`config.mk`:
```
export PLATFORM = asap7
export DESIGN_NAME = edge_event_arbiter
export DESIGN_NICKNAME = d
export VERILOG_FILES = /design/src/rtl/edge_event_arbiter_pkg.sv /design/src/rtl/edge_event_arbiter_chan.sv /design/src/rtl/edge_event_arbiter.sv
export SDC_FILE = /design/constraint.sdc
export NUM_CORES = 1
export LEC_CHECK = 0
export BUFFER_PORTS_ARGS = -buffer_cell BUFx2_ASAP7_75t_R
export CAP_MARGIN = 20
export CORE_AREA = 2 2 8.2 8.4
export CORNER = BC
export CTS_CLUSTER_DIAMETER = 20
export DETAILED_ROUTE_END_ITERATION = 10
export DIE_AREA = 0 0 10.2 10.4
export PLACE_DENSITY = 0.66
export SYNTH_ARGS = -nofsm -noshare
export SYNTH_HDL_FRONTEND = slang
export SYNTH_SLANG_ARGS = --single-unit
```
`constraint.sdc`:
```
# times in ps, capacitances in fF
create_clock -name clk -period 555 [get_ports clk]
set_input_delay 111 -clock clk [delete_from_list [all_inputs] [get_ports clk]]
set_output_delay 111 -clock clk [all_outputs]
set_load 2 [all_outputs]
```
`src/rtl/edge_event_arbiter_pkg.sv`:
```
// Shared definitions for the edge event arbiter: FSM state encoding and a
// helper for the explicit modulo-NCH pointer wrap.
package edge_event_arbiter_pkg;

   typedef enum logic {
      ST_IDLE = 1'b0,
      ST_HOLD = 1'b1
   } state_e;

   // Next index after idx, wrapping at nch-1 back to 0 (works for any nch).
   function automatic int unsigned rr_next(input int unsigned idx, input int unsigned nch);
      return (idx == nch - 1) ? 0 : idx + 1;
   endfunction

endpackage

```
`src/rtl/edge_event_arbiter_chan.sv`:
```
// One channel of edge collection: input history, priming, a single pending
// event slot and a sticky overflow flag.
module edge_event_arbiter_chan (
   input  logic clk,
   input  logic rst,
   input  logic din_i,
   input  logic deq_i,
   input  logic ovf_clr_i,
   output logic pend_o,
   output logic pend_rise_o,
   output logic ovf_o
);

   logic din_q, din_d;
   logic prime_q, prime_d;
   logic pend_q, pend_d;
   logic pend_rise_q, pend_rise_d;
   logic ovf_q, ovf_d;
   logic edge_c;
   logic ovf_set_c;

   // Edge detect and slot update; a dequeue on this edge frees the slot so a
   // simultaneous new edge is stored instead of overflowing.
   always_comb begin
      din_d       = din_i;
      prime_d     = 1'b0;
      pend_d      = pend_q;
      pend_rise_d = pend_rise_q;
      ovf_set_c   = 1'b0;
      edge_c      = !prime_q && (din_i != din_q);
      if (edge_c) begin
         if (pend_q && !deq_i) begin
            ovf_set_c = 1'b1;
         end else begin
            pend_d      = 1'b1;
            pend_rise_d = din_i;
         end
      end else if (deq_i) begin
         pend_d = 1'b0;
      end
      // A new overflow beats a clear on the same edge.
      ovf_d = (ovf_q && !ovf_clr_i) || ovf_set_c;
   end

   // Channel state registers with synchronous reset.
   always_ff @(posedge clk) begin
      if (rst) begin
         din_q       <= 1'b0;
         prime_q     <= 1'b1;
         pend_q      <= 1'b0;
         pend_rise_q <= 1'b0;
         ovf_q       <= 1'b0;
      end else begin
         din_q       <= din_d;
         prime_q     <= prime_d;
         pend_q      <= pend_d;
         pend_rise_q <= pend_rise_d;
         ovf_q       <= ovf_d;
      end
   end

   assign pend_o      = pend_q;
   assign pend_rise_o = pend_rise_q;
   assign ovf_o       = ovf_q;

endmodule

```
`src/rtl/edge_event_arbiter.sv`:
```
// Dual-edge event collector: per-channel pending slots serialised by a
// round-robin arbiter onto one valid/ready event port.
// Handshake: evt_valid/evt_ch/evt_rise stay stable while evt_valid=1 and
// evt_ready=0; an event transfers on a clk edge where both are 1.
module edge_event_arbiter
   import edge_event_arbiter_pkg::*;
#(
   parameter int NCH = 4,
   parameter int IDW = 2
) (
   input  logic           clk,
   input  logic           rst,
   input  logic [NCH-1:0] din,
   output logic           evt_valid,
   input  logic           evt_ready,
   output logic [IDW-1:0] evt_ch,
   output logic           evt_rise,
   output logic [NCH-1:0] ovf,
   input  logic [NCH-1:0] ovf_clr
);

   if (IDW != $clog2(NCH)) begin : g_idw_check
      $error("edge_event_arbiter: IDW must equal clog2(NCH)");
   end

   state_e         state_q, state_d;
   logic [IDW-1:0] ptr_q, ptr_d;
   logic [IDW-1:0] evt_ch_q, evt_ch_d;
   logic           evt_rise_q, evt_rise_d;

   logic [NCH-1:0] pend;
   logic [NCH-1:0] pend_rise;
   logic [NCH-1:0] deq;
   logic           pick_found;
   logic [IDW-1:0] pick_idx;
   logic [IDW:0]   cand;
   logic           load;

   for (genvar i = 0; i < NCH; i++) begin : g_chan
      edge_event_arbiter_chan u_chan (
         .clk        (clk),
         .rst        (rst),
         .din_i      (din[i]),
         .deq_i      (deq[i]),
         .ovf_clr_i  (ovf_clr[i]),
         .pend_o     (pend[i]),
         .pend_rise_o(pend_rise[i]),
         .ovf_o      (ovf[i])
      );
   end

   // Round-robin pick: first pending channel at or after ptr, wrapping.
   always_comb begin
      pick_found = 1'b0;
      pick_idx   = '0;
      cand       = '0;
      for (int k = 0; k < NCH; k++) begin
         cand = {1'b0, ptr_q} + (IDW+1)'(k);
         if (cand >= (IDW+1)'(NCH)) begin
            cand = cand - (IDW+1)'(NCH);
         end
         if (!pick_found && pend[cand[IDW-1:0]]) begin
            pick_found = 1'b1;
            pick_idx   = cand[IDW-1:0];
         end
      end
   end

   // FSM next state: load a pick when idle or when the held event is taken.
   always_comb begin
      state_d    = state_q;
      ptr_d      = ptr_q;
      evt_ch_d   = evt_ch_q;
      evt_rise_d = evt_rise_q;
      load       = 1'b0;
      case (state_q)
         ST_IDLE: begin
            if (pick_found) load = 1'b1;
         end
         ST_HOLD: begin
            if (evt_ready) begin
               if (pick_found) load = 1'b1;
               else            state_d = ST_IDLE;
            end
         end
         default: state_d = ST_IDLE;
      endcase
      if (load) begin
         state_d    = ST_HOLD;
         evt_ch_d   = pick_idx;
         evt_rise_d = pend_rise[pick_idx];
         ptr_d      = (pick_idx == IDW'(NCH - 1)) ? '0 : pick_idx + IDW'(1);
      end
   end

   // One-hot dequeue strobe towards the picked channel.
   always_comb begin
      deq = '0;
      if (load) deq[pick_idx] = 1'b1;
   end

   // FSM, pointer and presented-event registers.
   always_ff @(posedge clk) begin
      if (rst) begin
         state_q    <= ST_IDLE;
         ptr_q      <= '0;
         evt_ch_q   <= '0;
         evt_rise_q <= 1'b0;
      end else begin
         state_q    <= state_d;
         ptr_q      <= ptr_d;
         evt_ch_q   <= evt_ch_d;
         evt_rise_q <= evt_rise_d;
      end
   end

   assign evt_valid = (state_q == ST_HOLD);
   assign evt_ch    = evt_ch_q;
   assign evt_rise  = evt_rise_q;

endmodule

```
==> results of run 1 <==
==> flip-flops by register name, indices dropped and copies added (netlist names) <==
| register | cells |
|---|---|
| ptr_q | 2 |
| evt_ch | 2 |
| evt_valid | 1 |
| g_chan.u_chan.pend_o | 4 |
| g_chan.u_chan.prime_q | 1 |
| g_chan.u_chan.pend_rise_o | 4 |
| evt_rise | 1 |
| g_chan.u_chan.ovf_o | 4 |
| g_chan.u_chan.din_q | 4 |
==> path summary, 6_finish.rpt <==
path / endpoint / slack, ps / cells past startpoint
max reg2reg: g_chan[1].u_chan.pend_rise_o$_SDFFE_PP0P_ / 350 / 6
min reg2reg: g_chan[2].u_chan.ovf_o$_SDFF_PP0_ / 48 / 2
max: evt_valid / 337 / 2
min: g_chan[2].u_chan.ovf_o$_SDFF_PP0_ / 48 / 2
==> layer usage <==
metal	GRT usage	wire (um)	vias up
M2	0.0684	107	576
M7	0	0	-
M4	0.0133	19	18
M1	-	-	445
M6	0	0	0
M5	0.0185	19	0
M3	0.0646	126	42
==> final cells by class <==
| class | count | share of cell area |
|---|---|---|
| well taps | 46 | 0.0691 |
| inverters | 22 | 0.0495 |
| repair buffers | 18 | 0.0676 |
| multi-input cells | 75 | 0.445 |
| clock buffers | 4 | 0.0233 |
| flip-flops and latches | 23 | 0.345 |
==> kinds of logic after synthesis <==
| group | count (synthesis) | share of synthesized area |
|---|---|---|
| and+or+nand+nor | 35 | 0.188 |
| buffers and inverters | 28 | 0.0836 |
| xor gates and xnor gates | 5 | 0.0479 |
| AOI/OAI and AO/OA | 35 | 0.280 |
| DFF | 23 | 0.400 |
==> metrics by stage <==
stage	area [um^2]	setup slack, ps	hold slack (ps)	power [uW]
after floorplan	16.8	339	45.7	118
after global placement	19.0	320	47.2	125
after detailed placement	19.0	319	47.3	125
after CTS	19.4	336	48.4	162
after global routing	19.4	332	49.7	167
final	19.4	337	48.4	162
==> power by group <==
part	internal, uW	total, uW	leakage [uW]	switching, uW
combinational	23.4	46.8	0.00712	23.4
clock	19.6	39.0	0.000359	19.4
sequential	70.2	75.8	0.00371	5.62
total	113	162	0.0112	48.4
==> critical path, delay by kind of cell, from the launching register on <==
family	cells	cell delay (ps)
flip-flops	1	47
buffers and inverters	2	25
==> layout by cell type (no fill, tap or decap), types with 2 or more instances in the layout <==
| cell type | instances |
|---|---|
| DFFHQNx1_ASAP7_75t_R | 23 |
| INVx1_ASAP7_75t_R | 22 |
| BUFx2_ASAP7_75t_R | 21 |
| AND2x2_ASAP7_75t_R | 14 |
| NAND2x1_ASAP7_75t_R | 13 |
| AO21x1_ASAP7_75t_R | 8 |
| OA211x2_ASAP7_75t_R | 6 |
| XNOR2x2_ASAP7_75t_R | 5 |
| AO31x2_ASAP7_75t_R | 4 |
| AOI21x1_ASAP7_75t_R | 4 |
| OAI22x1_ASAP7_75t_R | 4 |
| NOR2x1_ASAP7_75t_R | 3 |
| AOI221x1_ASAP7_75t_R | 2 |
| OA21x2_ASAP7_75t_R | 2 |
==> impl_metrics.yaml, run 1 <==
synth:
  syn_avg_cell_area_um2: 0.133
  most_numerous_cell_in_the_yosys_netlist: "DFFHQNx1_ASAP7_75t_R"
  synth_common_cells: "DFFHQNx1_ASAP7_75t_R, INVx1_ASAP7_75t_R, AND2x2_ASAP7_75t_R"
  synth.top_cells.by_area: "DFFHQNx1_ASAP7_75t_R, AND2x2_ASAP7_75t_R, NAND2x1_ASAP7_75t_R"
  synthCells: 126
  synth_area_um2: 16.8
  ys_seq_area_frac: 0.400
  mappedNetlistNets: 137
  yosys_warnings: 1
  synth_largest_area_cell: "DFFHQNx1_ASAP7_75t_R"
  post_synth_num_cell_types: 24
  synth_async_sr_flop_share: 0
  ys_dominant_reg_cell: "DFFHQNx1_ASAP7_75t_R"
  yosys.area.top_type_share: 0.400
  postSynthRegisterBits: 23
detailed_routing:
  wirelength_routed_um: 272
  route.detailed.wl_per_inst_um: 1.45
  detailroute.via_count: 1081
  route.detailed.drc: 0
  number_of_routed_nets_with_antenna_violations: 0
  drt-vias-per-instance: 5.75
  drtPass1Iterations: 2
  drt_iter0_drc: 16
clock_network:
  inserted_clock_buffers: 3
  clkSlewWorstSetupHoldPaths_ps: 27
  clock_root_cell: "BUFx2_ASAP7_75t_R"
  cts.sinks: 23
  postCtsSetupBuffers: 0
  number_of_instances_resized_during_post_cts_repair: 0
  cts-root-to-sink-buffers: 2
  cts_tree: "done"
  cts_hold_repair.buffers: 0
  cts.htree.levels: 1
  worstSkewPairLatency_ps: 36
die:
  floorplan.core_area_um2: 37.9
  rows: 23
  die_area_um2: 106
  die_w_um: 10.2
  die_height_um: 10.4
  initial_utilization: 0.442
  io_pins: 19
critical_path:
  timing.critical_path.slowest_cell_delay_ps: 47
  critPathCaptureType: "primary output"
  worst_ep_required_time_ps: 444
  critical_path.reg2reg.startpoint: "ptr_q[1]$_SDFFE_PP0P_"
  crit_path_cell_chain: "INVx1, BUFx2"
  crit_arrival_ps: 107
  timing_worst_setup_path_type: "register to primary output"
  setup.worst_path.start_class: "register"
  timing.critical_path.slowest_stage_cell: "DFFHQNx1_ASAP7_75t_R"
  worstPathMaxFanout: 3
  worst_setup_path_startpoint: "evt_valid$_SDFF_PP0_"
cells_and_area:
  insertedDiodeCount: 0
  instances_no_fill: 188
  syn2layout_area_growth_pct: 15.9
  area_occupied_by_multi_input_gates_um2: 8.65
  num-nets-final: 154
  nFillCells: 204
  drive_gt1_frac: 0.408
  register_area_um2: 6.71
  core_utilization_of_the_finished_layout: 0.513
global_routing:
  global_route_wire_length_before_repair_um: 466
  grt_pass1_vias: 1049
  gr-usage-all-layers: 0.0336
  grt_start_max_net_pins: 17
  global_route.overflow_total: 0
power:
  ir_worst_vdd_mv: 2.07
  leakage_uw: 0.0112
  pwr_density_cell_nw_per_um2: 8320
timing:
  worst_clock_skew_ps: 3.80
  slew_at_the_pin_with_the_worst_max_slew_slack_ps: 80.7
  fin_crit_ps: 218
  finalSetupViolCount: 0
  rsz0062_at_grt: "no"
  final_clock_period_utilization_by_the_worst_path: 0.392
  maxSlewViolCount: 0
  worst_slew_margin_rel: 0.748
  fin_setup_tns_ps: 0
  final_hold_viol_count: 0
  timing.fmax_mhz: 4590
hold_path:
  hold_path_class: "register to register"
  timing.hold.worst.start: "g_chan[2].u_chan.ovf_o$_SDFF_PP0_"
run_status:
  run_status: "finished, final reports clean"
place:
  post-place-cells: 184
  port-buffer-count: 18
  detailed_place_hpwl_um: 220
  gpl.final_weighted_congestion: 0.477
flow_run:
  max_cap_viol_count: 0
No activity file was read; power rests on OpenSTA's default activity.
==> run 2, diff against run 1 <==
Clock period 555 ps to 220 ps, I/O delays scaled along.
==> impl_metrics.yaml, run 2 (synthesized netlist as in run 1, its figures left out) <==
run_status:
  run_status: "finished, final reports clean"
cells_and_area:
  drive_gt1_frac: 0.413
  most_common_cell_after_layout_fill_and_taps_aside: "DFFHQNx1_ASAP7_75t_R"
  register_area_um2: 6.71
  finish.instance_area_um2: 19.3
  final_cell_mix: "DFFHQNx1_ASAP7_75t_R, INVx1_ASAP7_75t_R, BUFx2_ASAP7_75t_R"
  syn2layout_area_growth_pct: 15.5
  nFillCells: 199
  num-nets-final: 155
  core_utilization_of_the_finished_layout: 0.511
  insertedDiodeCount: 0
  area_occupied_by_multi_input_gates_um2: 8.65
power:
  p_sw_uw: 120
  netSwitchingFraction: 0.314
  leakage_uw: 0.0111
  combinationalPowerShare: 0.313
  ir_worst_vdd_mv: 4.66
  power.sequential.fraction: 0.502
  pwr_density_cell_nw_per_um2: 19700
  intPower_uw: 262
  p_clk_frac: 0.185
timing:
  worst_clock_skew_ps: 3.12
  fin_setup_tns_ps: 0
  finalSetupViolCount: 0
  maxSlewViolCount: 0
  worst_slew_margin_rel: 0.764
  rsz0062_at_grt: "no"
  fin_worst_hold_slack_ps: 16.7
  slew_at_the_pin_with_the_worst_max_slew_slack_ps: 75.5
  final_hold_viol_count: 0
  final_clock_period_utilization_by_the_worst_path: 0.899
  fin_crit_ps: 198
  timing.fmax_mhz: 5060
die:
  io_pins: 19
  die_height_um: 10.4
  die_w_um: 10.2
  floorplan.core_area_um2: 37.9
  initial_utilization: 0.442
  die_area_um2: 106
  rows: 23
hold_path:
  hold_path_class: "input port to register"
clock_network:
  cts.sinks: 23
  postCtsSetupBuffers: 0
  cts-root-to-sink-buffers: 2
  worstSkewPairLatency_ps: 35
  number_of_instances_resized_during_post_cts_repair: 0
  inserted_clock_buffers: 3
  cts.htree.levels: 1
  clock_root_cell: "BUFx2_ASAP7_75t_R"
  cts_hold_repair.buffers: 0
  clkSlewWorstSetupHoldPaths_ps: 28
  cts_tree: "done"
critical_path:
  worst_ep_required_time_ps: 248
  worst-path-buf-inv: 2
  worstPathMaxFanout: 6
  timing.critical_path.slowest_cell_delay_ps: 55
  setup.worst_path.start_class: "register"
  crit_path_cell_chain: "INVx1, AO21x2, AOI221x1, BUFx3, NAND2x1, OA211x2, OA21x2"
  timing.critical_path.slowest_stage_cell: "DFFHQNx1_ASAP7_75t_R"
  crit_arrival_ps: 226
  critical_path.top_delay_family: "compound AO/OA/AOI/OAI gates"
  timing_worst_setup_path_type: "register to register"
  critPathCaptureType: "register"
detailed_routing:
  detailroute.via_count: 1066
  m4WireLength_um: 16
  route.detailed.drc: 0
  drtPass1Iterations: 2
  route.detailed.wl_per_inst_um: 1.45
  dr_wl_m3_um: 137
  drt-vias-per-instance: 5.64
  route.layer.m2.wl_um: 103
  drt_iter0_drc: 5
  number_of_routed_nets_with_antenna_violations: 0
  wirelength_routed_um: 274
place:
  gpl.final_weighted_congestion: 0.492
  dpl_cell_area_um2: 19.1
  detailed_place_hpwl_um: 221
  port-buffer-count: 18
flow_run:
  max_cap_viol_count: 0
global_routing:
  global_route.overflow_total: 0
  grt_start_max_net_pins: 17
  global_route_wire_length_before_repair_um: 462
  grt_pass1_vias: 1037
  gr-usage-all-layers: 0.0345
==> run 2: cell count changes in the layout (fill, tap and decap cells not counted) <==
| cell | change |
|---|---|
| BUFx3_ASAP7_75t_R | +1 |
| BUFx2_ASAP7_75t_R | +1 |
| BUFx12_ASAP7_75t_R | -1 |
==> run 2: layer usage <==
metal  global-route usage  up-vias  part of all wire
M1                      -      447                 -
M2                 0.0656      552              0.38
M3                 0.0692       50              0.50
M4                 0.0148       17             0.058
M5                 0.0189        0             0.062
M6                      0        0                 0
M7                      0        -                 0
==> run 2: power by group through the flow <==
stage               Combinational [uW]  Sequential, uW  Clock [uW]
detailed placement                 120             197           0
global route                       125             193        76.9
global placement                   119             197           0
CTS                                120             191        73.3
finish                             119             191        70.6
floorplan                          102             196           0
==> run 2: path summary, 6_finish.rpt <==
| kind | start | endpoint | slack [ps] | depth (start not counted) |
|---|---|---|---|---|
| min reg2reg | g_chan[3].u_chan.ovf_o$_SDFF_PP0_ | g_chan[3].u_chan.ovf_o$_SDFF_PP0_ | 48 | 2 |
| max | ptr_q[1]$_SDFFE_PP0P_ | evt_rise$_SDFFE_PP0P_ | 22 | 7 |
| max reg2reg | ptr_q[1]$_SDFFE_PP0P_ | evt_rise$_SDFFE_PP0P_ | 22 | 7 |
| min | rst | g_chan[2].u_chan.prime_q$_DFF_P_ | 17 | 1 |
==> run 2: area by class of cell <==
class | instances | area share
Clock buffer | 4 | 0.0151
Inverter | 22 | 0.0497
Multi-Input combinational cell | 75 | 0.447
Sequential cell | 23 | 0.347
Tap cell | 46 | 0.0693
Timing Repair Buffer | 19 | 0.0723
==> run 2: metrics by stage <==
stage	power [uW]	cells	setup WS, ps
floorplan	297	126	26.5
global placement	316	185	25.2
detailed placement	317	185	23.7
CTS	385	189	24.0
global route	395	189	16.9
finish	381	189	22.2
==> run 3, diff against run 2 <==
Settings changed: CORE_AREA 2 2 8.2 8.4 to 2 2 8.4 8.6, CTS_BUF_LIST set to BUFx2_ASAP7_75t_R BUFx4_ASAP7_75t_R BUFx8_ASAP7_75t_R, DIE_AREA 0 0 10.2 10.4 to 0 0 10.4 10.6, SYNTH_HIERARCHICAL set to 1, SYNTH_MINIMUM_KEEP_SIZE set to 0.
==> impl_metrics.yaml, run 3 <==
cells_and_area:
  most_common_cell_after_layout_fill_and_taps_aside: "DFFHQNx1_ASAP7_75t_R"
  syn2layout_area_growth_pct: 17.6
  drive_gt1_frac: 0.358
  num-nets-final: 175
  area_occupied_by_multi_input_gates_um2: 9.14
  register_area_um2: 7.58
  insertedDiodeCount: 0
  nFillCells: 221
  final_cell_mix: "DFFHQNx1_ASAP7_75t_R, INVx1_ASAP7_75t_R, BUFx2_ASAP7_75t_R"
timing:
  finalSetupViolCount: 0
  worst_clock_skew_ps: 3.36
  rsz0062_at_grt: "no"
  slew_at_the_pin_with_the_worst_max_slew_slack_ps: 50.9
  timing.fmax_mhz: 4780
  maxSlewViolCount: 0
  fin_setup_tns_ps: 0
  fin_crit_ps: 209
  final_hold_viol_count: 0
  final_clock_period_utilization_by_the_worst_path: 0.950
  worst_slew_margin_rel: 0.841
clock_network:
  cts_hold_repair.buffers: 0
  cts.htree.levels: 1
  clock_root_cell: "BUFx2_ASAP7_75t_R"
  cts-root-to-sink-buffers: 2
  worstSkewPairLatency_ps: 37
  clkSlewWorstSetupHoldPaths_ps: 30
  postCtsSetupBuffers: 0
  cts_tree: "done"
  cts.sinks: 26
  number_of_instances_resized_during_post_cts_repair: 0
  inserted_clock_buffers: 3
global_routing:
  globalRoute.busiestLayer: "M2"
  grt_start_max_net_pins: 15
  groute.layer.m2.usage: 0.0653
  grtUsagem4: 0.0180
  gr-usage-all-layers: 0.0329
  grt_util_m3: 0.0608
  grt_pass1_vias: 1121
  global_route_wire_length_before_repair_um: 475
  global_route.overflow_total: 0
critical_path:
  worst_ep_required_time_ps: 249
  crit_arrival_ps: 238
  worstPathMaxFanout: 7
  timing_worst_setup_path_type: "register to register"
  setup.worst_path.start_class: "register"
  critPathCaptureType: "register"
detailed_routing:
  drtPass1Iterations: 3
  wirelength_routed_um: 282
  route.detailed.drc: 0
  route.detailed.wl_per_inst_um: 1.36
  drt_iter0_drc: 33
  detailroute.via_count: 1151
  number_of_routed_nets_with_antenna_violations: 0
  drt-vias-per-instance: 5.53
synth:
  postSynthRegisterBits: 26
  post_synth_num_cell_types: 24
  synthCells: 137
  yosys_warnings: 36
  synth_async_sr_flop_share: 0
  ys_seq_area_frac: 0.421
  ys_dominant_reg_cell: "DFFHQNx1_ASAP7_75t_R"
  synth_common_cells: "DFFHQNx1_ASAP7_75t_R, INVx1_ASAP7_75t_R, AND2x2_ASAP7_75t_R, OR3x1_ASAP7_75t_R, NAND2x1_ASAP7_75t_R"
  yosys.area.top_type_share: 0.421
  syn_avg_cell_area_um2: 0.132
  synth_area_um2: 18.0
  most_numerous_cell_in_the_yosys_netlist: "DFFHQNx1_ASAP7_75t_R"
  mappedNetlistNets: 148
  synth.top_cells.by_area: "DFFHQNx1_ASAP7_75t_R, INVx1_ASAP7_75t_R, AOI211x1_ASAP7_75t_R"
  synth_largest_area_cell: "DFFHQNx1_ASAP7_75t_R"
power:
  leakage_uw: 0.0123
  pwr_density_cell_nw_per_um2: 19400
  ir_worst_vdd_mv: 5.09
  total_power_uw: 412
die:
  io_pins: 19
  die_area_um2: 110
  rows: 23
  initial_utilization: 0.459
  die_w_um: 10.4
  die_height_um: 10.6
  floorplan.core_area_um2: 39.2
flow_run:
  max_cap_viol_count: 0
hold_path:
  hold_path_class: "input port to register"
place:
  port-buffer-count: 18
  detailed_place_hpwl_um: 234
  gpl.final_weighted_congestion: 0.492
run_status:
  run_status: "finished, final reports clean"
==> run 3: changes by cell type after synthesis, moves of 4 or more <==
cell                  change
XNOR2x1_ASAP7_75t_R       +4
OAI21x1_ASAP7_75t_R       +7
AND2x2_ASAP7_75t_R        -5
AO31x2_ASAP7_75t_R        -4
BUFx2_ASAP7_75t_R         -6
OAI22x1_ASAP7_75t_R       -4
XNOR2x2_ASAP7_75t_R       -5
OR3x1_ASAP7_75t_R         +9
NAND2x1_ASAP7_75t_R       -5
AOI211x1_ASAP7_75t_R      +4
OA21x2_ASAP7_75t_R        +5
==> run 3: kinds of logic (layout without fill, tap and decap cells) <==
kind of cell / Yosys count / in the layout / share of synthesized area
buffers and inverters: 27 / 52 / 0.0720
xor gates and xnor gates: 5 / 5 / 0.0485
DFF: 26 / 26 / 0.421
AOI/OAI and AO/OA: 41 / 41 / 0.269
and+or+nand+nor: 38 / 38 / 0.189
==> run 3: report_power, final <==
part | switching (uW) | internal, uW | leakage [uW]
logic | 66.5 | 62.5 | 0.00801
registers | 14.4 | 198 | 0.00416
clock network | 51.3 | 18.8 | 0.000130
total | 132 | 280 | 0.0123
==> run 3: path summary, 6_finish.rpt <==
path / startpoint / to / slack, ps / depth (start not counted)
min reg2reg: evt_ch[0]$_SDFFE_PP0P_ / evt_ch[0]$_SDFFE_PP0P_ / 42 / 1
min: rst / g_chan[1].u_chan/prime_q$_DFF_P_ / 18 / 1
max: g_chan[3].u_chan/pend_o$_SDFFE_PP0P_ / g_chan[2].u_chan/pend_rise_o$_SDFFE_PP0P_ / 11 / 9
max reg2reg: g_chan[3].u_chan/pend_o$_SDFFE_PP0P_ / g_chan[2].u_chan/pend_rise_o$_SDFFE_PP0P_ / 11 / 9
==> run 3: cell type report <==
type	instances	area share
clock buffer	3	0.0103
inverter	26	0.0544
multi-input combinational	84	0.432
sequential	26	0.358
tap	46	0.0633
timing repair buffer	23	0.0826
==> run 3: critical path, stage by stage, from the launching register on <==
cell and delay, ps:
DFFHQNx1_ASAP7_75t_R 42, INVx1_ASAP7_75t_R 16, INVx1_ASAP7_75t_R 10, AO22x1_ASAP7_75t_R 25
OAI21x1_ASAP7_75t_R 28, NOR2x1_ASAP7_75t_R 17, AND2x2_ASAP7_75t_R 19, OA21x2_ASAP7_75t_R 18
AOI211x1_ASAP7_75t_R 11, AO21x2_ASAP7_75t_R 15
==> run 3: per-stage QoR <==
stage	cells	utilization	hold WS, ps	setup slack, ps	cell area (um^2)
finish	208	0.540	18.0	11.0	21.2
global route	208	0.540	16.5	2.74	21.2
CTS	208	0.540	18.4	11.4	21.2
detailed placement	205	0.534	40.8	11.2	21.0
global placement	205	0.534	41.5	13.9	21.0
floorplan	137	-	34.8	4.72	18.0
==> run 3: metal layers <==
layer | vias to the layer above | routed length, um
M4 | 14 | 21
M6 | 0 | 0
M3 | 37 | 124
M2 | 602 | 118
M7 | - | 0
M5 | 0 | 17
M1 | 498 | -
